[src/rtl/pc_update.sv]
// -----------------------------------------------------------------------------
// pc_update
//
// Program-counter register and branch-redirect unit. A resolving branch is
// checked for "taken", its target is computed (register, imm26 or imm19
// relative), and the fetch PC is redirected. Every redirect raises a one-cycle
// flush to squash wrong-path fetches. A taken branch that resolves while fetch
// is stalled is parked in a pending register and applied when the stall drops.
//
// Ports
//   clk              : clock, all state changes on the rising edge
//   reset            : synchronous, active-low reset
//   stall            : hazard hold, PC must not advance
//   br_valid         : a branch resolves this cycle
//   UncondBr         : B (imm26 offset)
//   BrReg            : BR (target from register)
//   BranchCond       : resolved condition for CBZ / B.cond
//   br_pc            : PC of the resolving branch
//   imm19            : signed word offset for CBZ / B.cond
//   imm26            : signed word offset for B
//   reg_target       : register value for BR
//   pc               : current fetch address (registered)
//   flush            : one-cycle squash pulse (registered)
//   redirect_pending : high while a stalled redirect is parked (registered)
// -----------------------------------------------------------------------------
module pc_update #(
    parameter int              ADDR_W   = 64,
    parameter logic [ADDR_W-1:0] RESET_PC = '0
) (
    input  logic              clk,
    input  logic              reset,
    input  logic              stall,
    input  logic              br_valid,
    input  logic              UncondBr,
    input  logic              BrReg,
    input  logic              BranchCond,
    input  logic [ADDR_W-1:0] br_pc,
    input  logic [18:0]       imm19,
    input  logic [25:0]       imm26,
    input  logic [ADDR_W-1:0] reg_target,
    output logic [ADDR_W-1:0] pc,
    output logic              flush,
    output logic              redirect_pending
);

    localparam logic [0:0] IDLE    = 1'b0;
    localparam logic [0:0] PENDING = 1'b1;

    logic [0:0]        state_q, state_d;
    logic [ADDR_W-1:0] pc_q, pc_d;
    logic [ADDR_W-1:0] pend_target_q, pend_target_d;
    logic              flush_q, flush_d;

    logic              taken;
    logic [ADDR_W-1:0] off19_ext;
    logic [ADDR_W-1:0] off26_ext;
    logic [ADDR_W-1:0] br_off;
    logic [ADDR_W-1:0] target;

    // Branch resolution and target: purely combinational.
    assign taken     = br_valid & (UncondBr | BrReg | BranchCond);
    assign off19_ext = {{(ADDR_W-19){imm19[18]}}, imm19};
    assign off26_ext = {{(ADDR_W-26){imm26[25]}}, imm26};
    assign br_off    = UncondBr ? off26_ext : off19_ext;

    // BrReg overrides UncondBr; offsets are in words, arithmetic wraps.
    assign target = BrReg ? reg_target : (br_pc + (br_off << 2));

    always_comb begin
        state_d       = state_q;
        pc_d          = pc_q;
        pend_target_d = pend_target_q;
        flush_d       = 1'b0;

        case (state_q)
            PENDING: begin
                // br_valid here comes from a wrong-path instruction: ignore it.
                if (!stall) begin
                    pc_d    = pend_target_q;
                    flush_d = 1'b1;
                    state_d = IDLE;
                end
            end
            default: begin
                if (taken && !stall) begin
                    pc_d    = target;
                    flush_d = 1'b1;
                end else if (taken) begin
                    // Squash now, load the PC once the stall releases.
                    pend_target_d = target;
                    flush_d       = 1'b1;
                    state_d       = PENDING;
                end else if (!stall) begin
                    pc_d = pc_q + ADDR_W'(4);
                end
            end
        endcase
    end

    // Registered state and outputs.
    always_ff @(posedge clk) begin
        if (!reset) begin
            state_q       <= IDLE;
            pc_q          <= RESET_PC;
            pend_target_q <= '0;
            flush_q       <= 1'b0;
        end else begin
            state_q       <= state_d;
            pc_q          <= pc_d;
            pend_target_q <= pend_target_d;
            flush_q       <= flush_d;
        end
    end

    assign pc               = pc_q;
    assign flush            = flush_q;
    assign redirect_pending = (state_q == PENDING);

endmodule

[config.mk]
export PLATFORM = asap7
export DESIGN_NAME = pc_update
export DESIGN_NICKNAME = d
export VERILOG_FILES = /design/src/rtl/pc_update.sv
export SDC_FILE = /design/constraint.sdc
export NUM_CORES = 1
export LEC_CHECK = 0
export BUFFER_PORTS_ARGS = -buffer_cell BUFx2_ASAP7_75t_R
export CORE_ASPECT_RATIO = 1.2
export CORE_MARGIN = 1.2
export CORE_UTILIZATION = 48
export CORNER = BC
export CTS_CLUSTER_DIAMETER = 40
export CTS_CLUSTER_SIZE = 12
export DETAILED_ROUTE_END_ITERATION = 10
export GPL_TIMING_DRIVEN = 1
export PLACE_DENSITY = 0.75
export SLEW_MARGIN = 5
export SYNTH_ARGS = -nofsm -noshare
export SYNTH_HDL_FRONTEND = slang
export SYNTH_SLANG_ARGS = --single-unit
export TNS_END_PERCENT = 5
[constraint.sdc]
# times in ps, capacitances in fF
create_clock -name clk -period 420 [get_ports clk]
set_input_delay 84 -clock clk [delete_from_list [all_inputs] [get_ports clk]]
set_output_delay 84 -clock clk [all_outputs]
set_load 0.5 [all_outputs]
Word-level counts from Yosys, hierarchy flattened
Cells that the tools add are included.

$add $sub $neg: 2. $mul: 0. Div/mod/pow operators: 0. Magnitude comparators: 0. Eq/ne operators: 3. Shift-type cells: 0. Multiplexer cells: 14. Bitwise operators: 5. Reduce and logical (&&, ||, !) cells: 4.

Operator list (number): 2-to-1 mux 64 bit (6); adder 64 x 3 -> 64 bit (second input constant) (1); adder 64 bit (1); 2-to-1 mux 62 bit (1); 2-to-1 mux 1 bit (7); AND reduction 3 bit (2); != test 3 x 1 -> 1 bit (second input constant) (1); != test 3 x 2 -> 1 bit (second input constant) (1); != test 2 bit (second input constant) (1); NOT 1 bit (2); OR 1 bit (2); AND 1 bit (1); logical AND 1 bit (1); zero test 1 bit (1).

Flip-flop bits (word level): 130. Latch bits: 0. RAM bits: 0. Bits in read-only memories: 0. Output and inout bits: 66. Word-level logic and storage cells: 32. Memories kept: 0.

Logic depth before layout (Yosys ltp)
Gate-level depths: netlist of run 1.

Depth after elaboration: 6. Gate-level depth with buffers: 15. Depth with buffers taken out: 13.

Least setup slack after synthesis of run 1
OpenSTA, ideal clock, no wires.

Kind: input to register. Start point: in UncondBr. End point: reg pend_target_q[62]. Library setup time: 15.1 ps. Data arrival time: 411.3 ps. Required time: 404.9 ps. Slack: -6.3 ps. Cell stages on the path: 15. Buffers on the path: 2. Cells stage by stage: BUFx2 > BUFx2 > AND2x2 > AO21x1 > NAND2x1 > FAx1 > MAJx2 > MAJx2 > OA21x2 > AO32x1 > OR5x1 > AND3x1 > AO21x1 > XOR2x2 > OA21x2.

Word-level cells in the longest chain between the ends: 6. Elaborated cells on any way between the ends: 9. Classes of those cells: add/sub (1); mux (2); bitwise (4); reduce/logical (2).

Ends and longest elaborated chain: from (decl) (RTL line 34) `input logic UncondBr,`; branches (longest 6 deep; another with adder 64 bit); to (signal assigned) (RTL line 110) `pend_target_q <= pend_target_d;`; to (decl) (RTL line 51) `logic [ADDR_W-1:0] pend_target_q, pend_target_d;`.

Parallel ways; which one is timed is not known. A chain may end at the register's enable or synchronous reset.

Worst setup path in the final report of run 1
Start point: reg pc_q[4] (netlist: pc[4]). End point: reg pc_q[39] (netlist: pc[39]).

Word-level cells in the longest chain between the ends: 5.

Ends and longest elaborated chain: from (decl) (RTL line 50) `logic [ADDR_W-1:0] pc_q, pc_d;`; from (signal assigned) (RTL line 109) `pc_q <= pc_d;`; adder 64 x 3 -> 64 bit (RTL line 94) `pc_d = pc_q + ADDR_W'(4);`; 2-to-1 mux 64 bit (RTL line 93) `end else if (!stall) begin`; 2-to-1 mux 64 bit (RTL line 88) `end else if (taken) begin`; 2-to-1 mux 64 bit (RTL line 85) `if (taken && !stall) begin`; 2-to-1 mux 64 bit (RTL line 75) `case (state_q)`.

Every way passes these cells. The select of a mux whose other input is x is not followed.

==> reports/results.ini, run 1 <==
[sta]
hold_slack_ps = 41.2
final-hold-violation-count = 0
tightest_slew_ps = 254
relSlewSlack = 0.207
setup_violations = 0
rsz0062_at_grt = false
max_freq_mhz = 2480
clock_skew_ps = 5.47
fin_crit_sh = 0.958
period_needed_ps = 402
drv_slew = 0
setup_ws_ps = 17.6

[floorplanning]
fp.dieH_um = 25.3
io_pins = 246
die_w_um = 21.5
die_area_sq_um = 543
core_area_sq_um = 431
num_rows = 84
initial_utilization = 0.486

[drt]
drt-vias-per-instance = 8.42
wirelength_um = 6170
drt-initial-drc-count = 450
dr.pass1.iters = 4
wl_m3_um = 2930
drc_errors = 0
detail_route.wl_per_cell_um = 2.76
drtAntennaViolNets = 0
drt-m2-wl_um = 2160
dr_wl_m4_um = 789
routed-via-count = 18900

[place]
dpl.hpwl_um = 4910
place_area_sq_um = 231
gp_congestion = 0.628
place_ws_ps = -2.13
io_buffers = 245

[cts]
cts_buffers = 17
cts_setup_buffers = 0
cts-htree-levels = 4
numClockSinks = 130
cts-resized-gates = 0
holdBufCountCts = 0
cts_tree = built
clk_latency_ps = 60
path_clk_slew_ps = 10
cts-root-buf = BUFx8
clockBufferDepth = 2

[worst_setup_path]
timing.critical_path.arrival_ps = 453
path_max_fanout = 4
r2r_cells = 11
cp_data_required_time_ps = 471
worst-setup-path-type = flip-flop to flip-flop
endpoint_kind = flip-flop
start_kind = flip-flop

[grt]
grt.total_usage = 0.132
grt_pass1_vias = 16900
grt_max_degree = 110
overflow = 0
grt_pass1_wl_um = 9160

[yosys]
yosysWarnings = 1
synth_area_sq_um = 210
synth_most_common_cell = AO21x1
synth.avg_cell_area_sq_um = 0.114
synth_cell_types = 39
yosys_most_used_dff = DFFHQNx1
yosys.area.top_type_share = 0.181
syn_nets = 2027
ys_top_cells_by_count = AO21x1 (212), AND2x2 (153), INVx1 (149)
ys_ff_latch = 130
synth_top_area_cell = DFFHQNx1
ys_seq_area_frac = 0.181
async_flop_share = 0
synth_cells = 1846
yosys-top-cells-area = DFFHQNx1 (18%), AO21x1 (8.9%), XNOR2x2 (8.7%), AND2x2 (6.4%), OA21x2 (5.6%)

[worst_hold_path]
hp-class = flip-flop to flip-flop
worstHoldPathCells = 1

[layout]
antenna_cells = 0
drive_gt1_frac = 0.461
layout.nets = 2241
area_delta_synth_final_pct = 13.8
stdcell_area_sq_um = 238
fin_util = 0.553

[power]
ir_drop_mv = 4.22
p_per_area_nw_per_um2 = 8630
p_leak_nw = 161
total_power_mw = 2.06

[status]
status = finished, final reports clean

[run]
max_cap_violations = 0

[flip-flops by register name (all words and copies together), names as in the netlist]
register,count
pc,64
pend_target_q,64
flush,1
redirect_pending,1
[report_power, final]
| group | switching, mW | internal [mW] | leakage (nW) |
|---|---|---|---|
| Sequential | 0.0390 | 0.518 | 21.1 |
| Combinational | 0.361 | 0.404 | 133 |
| Clock | 0.228 | 0.507 | 7.60 |
[area by class of cell]
type                            count  area (sq um)
Fill cell                        2437           193
Multi-Input combinational cell   1436           156
Inverter                          149          6.53
Sequential cell                   130          37.9
Clock buffer                       28          7.49
Tap cell                          168          4.90
Clock inverter                      4         0.292
Timing Repair Buffer              326          25.6
[worst max-delay path, stage by stage (launching register included)]
cell	delay [ps]
DFFHQNx1	46
OR5x1	38
OR4x1	31
OR5x1	38
OR3x1	26
OR4x1	34
OR5x1	42
OR5x1	45
OR5x1	38
AO21x1	20
AO21x1	16
OA21x2	17
[layout by cell type, fill, tap and decap left out, drive strengths merged, types with 29 or more instances in the layout]
master and instances:
BUF 354, AO21 212, AND2 153, INV 153
DFFHQN 130, XNOR2 114, OA21 114, NAND2 98
OA211 94, OR3 89, AND3 86, OR2 51
OR4 51, NOR2 46, OAI21 35, AND4 34
AO221 32, AOI21 29
[stage by stage]
| step | setup TNS, ps | cells |
|---|---|---|
| final | 0 | 2241 |
| after global routing | 0 | 2241 |
| after CTS | 0 | 2241 |
| after detailed placement | -2.94 | 2209 |
| after global placement | 0 | 2209 |
| after floorplan | 0 | 1846 |
[per-layer routing]
layer  track usage  share of wire
M2           0.297           0.35
M3           0.264           0.47
M4          0.0377           0.13
M5          0.0417          0.049
M6               0              0
M7               0              0
[final timing paths]
path	end	slack, ps	start
max	pc[39]	18	pc[4]
min	pend_target_q[48]	41	pend_target_q[48]
min reg2reg	pend_target_q[48]	41	pend_target_q[48]
max reg2reg	pc[39]	18	pc[4]
[cell families after synthesis]
group                    after synthesis  synth area share
AND/OR/NAND/NOR                      641             0.280
AO/OA/AOI/OAI                        636             0.342
buffers and inverters                280            0.0768
XOR/XNOR                             142             0.109
flip-flops                           130             0.181
adder cells (fa/ha/maj)               17            0.0110
No activity file was read; power rests on OpenSTA's default activity.
==> run 2, diff against run 1 <==
==> constraint.sdc (replaced) <==
# times in ps, capacitances in fF
create_clock -name clk -period 420 [get_ports clk]
set_input_delay 42 -clock clk [delete_from_list [all_inputs] [get_ports clk]]
set_output_delay 42 -clock clk [all_outputs]
set_load 0.5 [all_outputs]
==> run 2 against run 1 <==
Sequential cell count did not move. Cell count down 1.8%. Non-clock buffer count down 40. Maximum frequency is 0.68% higher. First-iteration DRC count increased by 11%. Sequential power barely moved. Total power down 2.0%. Core utilization shrank 0.93 points. Critical path type unchanged. Critical endpoint is now pc[40]. Largest cell class unchanged.
==> reports/results.ini, run 2 (synthesis results as in run 1) <==
[layout]
n_fill_cell = 2351  ; was 2437
fin_cells = 2201  ; was 2241
multi_input_area_sq_um = 156  ; unchanged
mostFrequentLayoutCells = BUFx2 (249), AO21x1 (212), AND2x2 (153), INVx1 (148), DFFHQNx1 (130)  ; was BUFx2 (245), AO21x1 (212), AND2x2 (153), INVx1 (148), DFFHQNx1 (130)
area_delta_synth_final_pct = 11.8  ; was 13.8%
antenna_cells = 0  ; unchanged
mostFrequentLayoutCell = BUFx2  ; unchanged
drive_gt1_frac = 0.451  ; was 0.461
layout.nets = 2201  ; was 2241
regArea_sq_um = 37.9  ; unchanged

[worst_setup_path]
worst-setup-path-type = flip-flop to flip-flop  ; unchanged
start_kind = flip-flop  ; unchanged
path_max_fanout = 4  ; unchanged
endpoint_kind = flip-flop  ; unchanged
timing.critical_path.arrival_ps = 443  ; was 453 ps
cp_data_required_time_ps = 463  ; was 471 ps

[drt]
wirelength_um = 6180  ; was 6170 um
drt-m2-wl_um = 2180  ; was 2160 um
drc_errors = 0  ; unchanged
detail_route.wl_per_cell_um = 2.81  ; was 2.76 um
drtAntennaViolNets = 0  ; unchanged
drt-vias-per-instance = 8.50  ; was 8.42
dr.pass1.iters = 4  ; unchanged
top_layer_used = M6
dr_wl_m4_um = 766  ; was 789 um
wl_m3_um = 3010  ; was 2930 um
routed-via-count = 18700  ; was 18900
drt-initial-drc-count = 499  ; was 450

[power]
power_frac_comb = 0.370  ; was 0.372
p_per_area_nw_per_um2 = 8610  ; was 8630 nW/um^2
seq_power_share = 0.277  ; was 0.271
pwr-share-clk = 0.354  ; was 0.357
p_leak_nw = 158  ; was 161 nW
switchingPower_mw = 0.629  ; about the same
intPower_mw = 1.39  ; was 1.43 mW
ir_drop_mv = 4.14  ; was 4.22 mV
total_power_mw = 2.02  ; was 2.06 mW
swShare = 0.312  ; was 0.306

[floorplanning]
fp.dieH_um = 25.3  ; unchanged
num_rows = 84  ; unchanged
die_w_um = 21.5  ; unchanged
io_pins = 246  ; unchanged
initial_utilization = 0.486  ; unchanged
core_area_sq_um = 431  ; unchanged
die_area_sq_um = 543  ; unchanged

[sta]
setup_tns_ps = 0  ; unchanged
rsz0062_at_grt = false  ; unchanged
drv_slew = 0  ; unchanged
relSlewSlack = 0.387  ; was 0.207
period_needed_ps = 400  ; was 402 ps
max_freq_mhz = 2500  ; was 2480 MHz
clock_skew_ps = 5.95  ; was 5.47 ps
setup_violations = 0  ; unchanged
final-hold-violation-count = 0  ; unchanged
setup_ws_ps = 20.3  ; was 17.6 ps
fin_crit_sh = 0.952  ; was 0.958
tightest_slew_ps = 196  ; was 254 ps

[place]
place_inst = 2169  ; was 2209
place_ws_ps = 29.0  ; was -2.13 ps
io_buffers = 245  ; unchanged
dpl.hpwl_um = 4860  ; was 4910 um
gp_congestion = 0.612  ; was 0.628

[cts]
cts_buffers = 17  ; unchanged
clockBufferDepth = 2  ; unchanged
cts-root-buf = BUFx8  ; unchanged
clk_latency_ps = 61  ; was 60 ps
cts_setup_buffers = 0  ; unchanged
cts-htree-levels = 4  ; unchanged
holdBufCountCts = 0  ; unchanged
numClockSinks = 130  ; unchanged
cts-resized-gates = 0  ; unchanged
path_clk_slew_ps = 10  ; about the same
cts_tree = built  ; unchanged

[worst_hold_path]
hp-class = primary input to flip-flop  ; was flip-flop to flip-flop

[run]
max_cap_violations = 0  ; unchanged

[grt]
grt_pass1_vias = 16700  ; was 16900
overflow = 0  ; unchanged
grt.total_usage = 0.132  ; about the same
grt_pass1_wl_um = 9150  ; was 9160 um
grt_max_degree = 55  ; was 110

[status]
status = finished, final reports clean  ; unchanged

run 2: changes by cell type in the layout (fill, tap and decap cells not counted):
cell	previous run	this run
BUFx3	69	33
BUFx2	245	249
BUFx4f	5	1
BUFx6f	12	8
BUFx12	5	4
INVx6	0	1
run 2: critical path: stages, from the launching register on:
cell      delay [ps]
DFFHQNx1          45
OR5x1             39
OR4x1             31
OR5x1             38
OR3x1             26
OR4x1             33
OR5x1             42
OR5x1             45
OR5x1             38
AO21x1            17
OA21x2            17
AOI211x1          10
run 2: metrics by stage:
| stage | hold slack (ps) | utilization | cell area [sq um] |
|---|---|---|---|
| after detailed placement | 40.4 | 0.526 | 227 |
| final | 12.7 | 0.544 | 234 |
| after floorplan | 38.7 | - | 210 |
| after global routing | 10.0 | 0.544 | 234 |
| after CTS | 8.54 | 0.544 | 234 |
| after global placement | 40.3 | 0.526 | 227 |
run 2: routing by layer:
layer / up-vias / GRT usage
M7: - / 0
M1: 7011 / -
M5: 2 / 0.0340
M4: 209 / 0.0368
M2: 10000 / 0.300
M3: 1440 / 0.270
M6: 0 / 0
run 2: final cells by class:
| type | count | share of cell area |
|---|---|---|
| multi-input cells | 1436 | 0.664 |
| flip-flops and latches | 130 | 0.162 |
| repair buffers | 286 | 0.0935 |
| clock buffers | 27 | 0.0302 |
| inverters | 149 | 0.0279 |
| well taps | 168 | 0.0209 |
| clock inverters | 5 | 0.00174 |
run 2: final timing paths:
check	startpoint	end	slack (ps)	cells past startpoint
setup / recovery	pc[4]	pc[40]	20	11
hold / removal	reg_target[58]	pc[58]	13	3
setup reg to reg	pc[4]	pc[40]	20	11
hold reg to reg	pend_target_q[48]	pend_target_q[48]	41	1
run 2: power groups by stage:
| stage | registers [mW] | clock network [mW] | logic, mW |
|---|---|---|---|
| floorplan | 0.562 | 0 | 0.603 |
| global placement | 0.568 | 0 | 0.733 |
| detailed placement | 0.569 | 0 | 0.738 |
| CTS | 0.558 | 0.712 | 0.740 |
| global route | 0.559 | 0.731 | 0.771 |
| finish | 0.558 | 0.713 | 0.746 |
==> run 3, diff against run 2 <==
- clock period: 420 -> 335 ps (I/O delays scaled with it)
==> run 3 against run 2 <==
The flow now finishes with violations (setup timing). Sequential share of layout area shrank 0.97 points. Sequential cell count unchanged. Maximum frequency rose by 9.5%. Cell area grew 6.4%. Die area unchanged. Total power grew 30%. Critical endpoint unchanged.
==> reports/results.ini, run 3 (synthesis results as in run 1) <==
[worst_setup_path]
cp_common_cell = OR5x1  ; unchanged
cpMaxStageDelayCell = OR5x1  ; unchanged
endpoint_kind = flip-flop  ; unchanged
timing.critical_path.arrival_ps = 409  ; was 443 ps
start_kind = flip-flop  ; unchanged
worst-setup-path-type = flip-flop to flip-flop  ; unchanged
slowest_delay_ps = 43  ; was 45 ps
crit_chain = OR5x1 > OR4x1 > OR5x1 > OR3x1 > OR4x1 > OR5x1 > OR5x1 > OR5x1 > AO21x1 > OA21x2 > AOI211x1  ; unchanged
cp_data_required_time_ps = 379  ; was 463 ps
path_max_fanout = 3  ; was 4

[floorplanning]
io_pins = 246  ; unchanged
fp.dieH_um = 25.3  ; unchanged
die_w_um = 21.5  ; unchanged
core_area_sq_um = 431  ; unchanged
num_rows = 84  ; unchanged
initial_utilization = 0.486  ; unchanged
die_area_sq_um = 543  ; unchanged

[sta]
setup_ws_ps = -30.0  ; was 20.3 ps
clock_skew_ps = 6.21  ; was 5.95 ps
period_needed_ps = 365  ; was 400 ps
drv_slew = 0  ; unchanged
final-hold-violation-count = 0  ; unchanged
fin_crit_sh = 1.09  ; was 0.952
relSlewSlack = 0.443  ; was 0.387
tightest_slew_ps = 178  ; was 196 ps
setup_tns_ps = -338  ; was 0 ps
max_freq_mhz = 2740  ; was 2500 MHz
rsz0062_at_grt = true  ; was false
setup_violations = 21  ; was 0

[run]
max_cap_violations = 0  ; unchanged

[power]
p_per_area_nw_per_um2 = 10500  ; was 8610 nW/um^2
swShare = 0.314  ; was 0.312
seq_power_share = 0.264  ; was 0.277
pwr-share-clk = 0.342  ; was 0.354
p_leak_nw = 173  ; was 158 nW
ir_drop_mv = 6.27  ; was 4.14 mV
power_frac_comb = 0.394  ; was 0.370
intPower_mw = 1.79  ; was 1.39 mW
switchingPower_mw = 0.821  ; was 0.629 mW

[layout]
drive_gt1_frac = 0.492  ; was 0.451
layout.nets = 2368  ; was 2201
fin_cells = 2368  ; was 2201
mostFrequentLayoutCells = BUFx2 (248), AO21x1 (212), BUFx3 (192), AND2x2 (153), INVx1 (148)  ; was BUFx2 (249), AO21x1 (212), AND2x2 (153), INVx1 (148), DFFHQNx1 (130)
antenna_cells = 0  ; unchanged
mostFrequentLayoutCell = BUFx2  ; unchanged
fin_util = 0.578  ; was 0.544
area_delta_synth_final_pct = 19.0  ; was 11.8%
n_fill_cell = 2335  ; was 2351

[place]
gp_congestion = 0.643  ; was 0.612
io_buffers = 245  ; unchanged
dpl.hpwl_um = 5120  ; was 4860 um
place_ws_ps = -31.3  ; was 29.0 ps
place_inst = 2332  ; was 2169

[worst_hold_path]
hp-class = primary input to flip-flop  ; unchanged

[cts]
clk_latency_ps = 62  ; was 61 ps
cts-htree-levels = 4  ; unchanged
path_clk_slew_ps = 10  ; about the same
cts_buffers = 17  ; unchanged
cts-root-buf = BUFx8  ; unchanged
numClockSinks = 130  ; unchanged
cts_tree = built  ; unchanged
clockBufferDepth = 2  ; unchanged

[grt]
overflow = 0  ; unchanged
grt.total_usage = 0.136  ; was 0.132
grt_max_degree = 72  ; was 55
grt_pass1_wl_um = 9490  ; was 9150 um
grt_pass1_vias = 17600  ; was 16700

[drt]
routed-via-count = 19600  ; was 18700
dr.pass1.iters = 4  ; unchanged
drt-vias-per-instance = 8.26  ; was 8.50
drt-initial-drc-count = 503  ; was 499
wirelength_um = 6330  ; was 6180 um
drc_errors = 0  ; unchanged
detail_route.wl_per_cell_um = 2.67  ; was 2.81 um
drtAntennaViolNets = 0  ; unchanged

[status]
violations = setup timing
status = finished, violations left  ; was finished, final reports clean

-- run 3: cell count changes in the layout (fill, tap and decap cells not counted), sizes merged --
cell | previous run | this run
INV | 154 | 158
BUF | 313 | 476
-- run 3: final cells by class --
| type | instances | area (sq um) | share of cell area |
|---|---|---|---|
| inverters | 149 | 6.53 | 0.0262 |
| multi-input cells | 1436 | 156 | 0.624 |
| flip-flops and latches | 130 | 37.9 | 0.152 |
| repair buffers | 453 | 36.8 | 0.148 |
| clock inverters | 9 | 0.773 | 0.00310 |
| well taps | 168 | 4.90 | 0.0197 |
| clock buffers | 23 | 6.72 | 0.0270 |
-- run 3: final timing paths --
check | start | to | slack [ps] | cells after the start
max | pc[5] | pc[40] | -30 | 11
min | reset | pc[49] | 3 | 2
max reg2reg | pc[5] | pc[40] | -30 | 11
min reg2reg | pend_target_q[11] | pend_target_q[11] | 41 | 1
-- run 3: power groups by stage --
| stage | registers [mW] | logic [mW] | clock network (mW) |
|---|---|---|---|
| global route | 0.691 | 1.06 | 0.915 |
| detailed placement | 0.704 | 1.02 | 0 |
| global placement | 0.704 | 1.01 | 0 |
| floorplan | 0.705 | 0.756 | 0 |
| CTS | 0.690 | 1.02 | 0.894 |
| finish | 0.690 | 1.03 | 0.892 |
-- run 3: critical path: cells and delay by family (launching register included) --
kind	cells	cell delay, ps
compound gates	3	44
flops	1	38
simple gates	8	266
-- run 3: per-layer routing --
metal	global-route usage	vias up	routed length, um
M7	0	-	0
M6	0	0	0
M5	0.0407	0	267
M4	0.0400	211	867
M3	0.275	1618	3060
M2	0.306	10400	2140
M1	-	7345	-
-- run 3: metrics by stage --
step | total power [mW] | area (sq um) | hold WS, ps
6_report | 2.61 | 249 | 2.75
5_1_grt | 2.67 | 249 | 1.38
4_1_cts | 2.61 | 249 | 0.645
3_5_place_dp | 1.72 | 241 | 40.5
3_3_place_gp | 1.71 | 241 | 40.1
2_1_floorplan | 1.46 | 210 | 38.7
-- run 3: what timing repair did --
action	CTS	global route
resized for setup	0	0
hold endpoints to repair	2	0
pin swaps	17	18
setup buffers	1	2
hold buffers	2	0
setup endpoints to repair	20	21
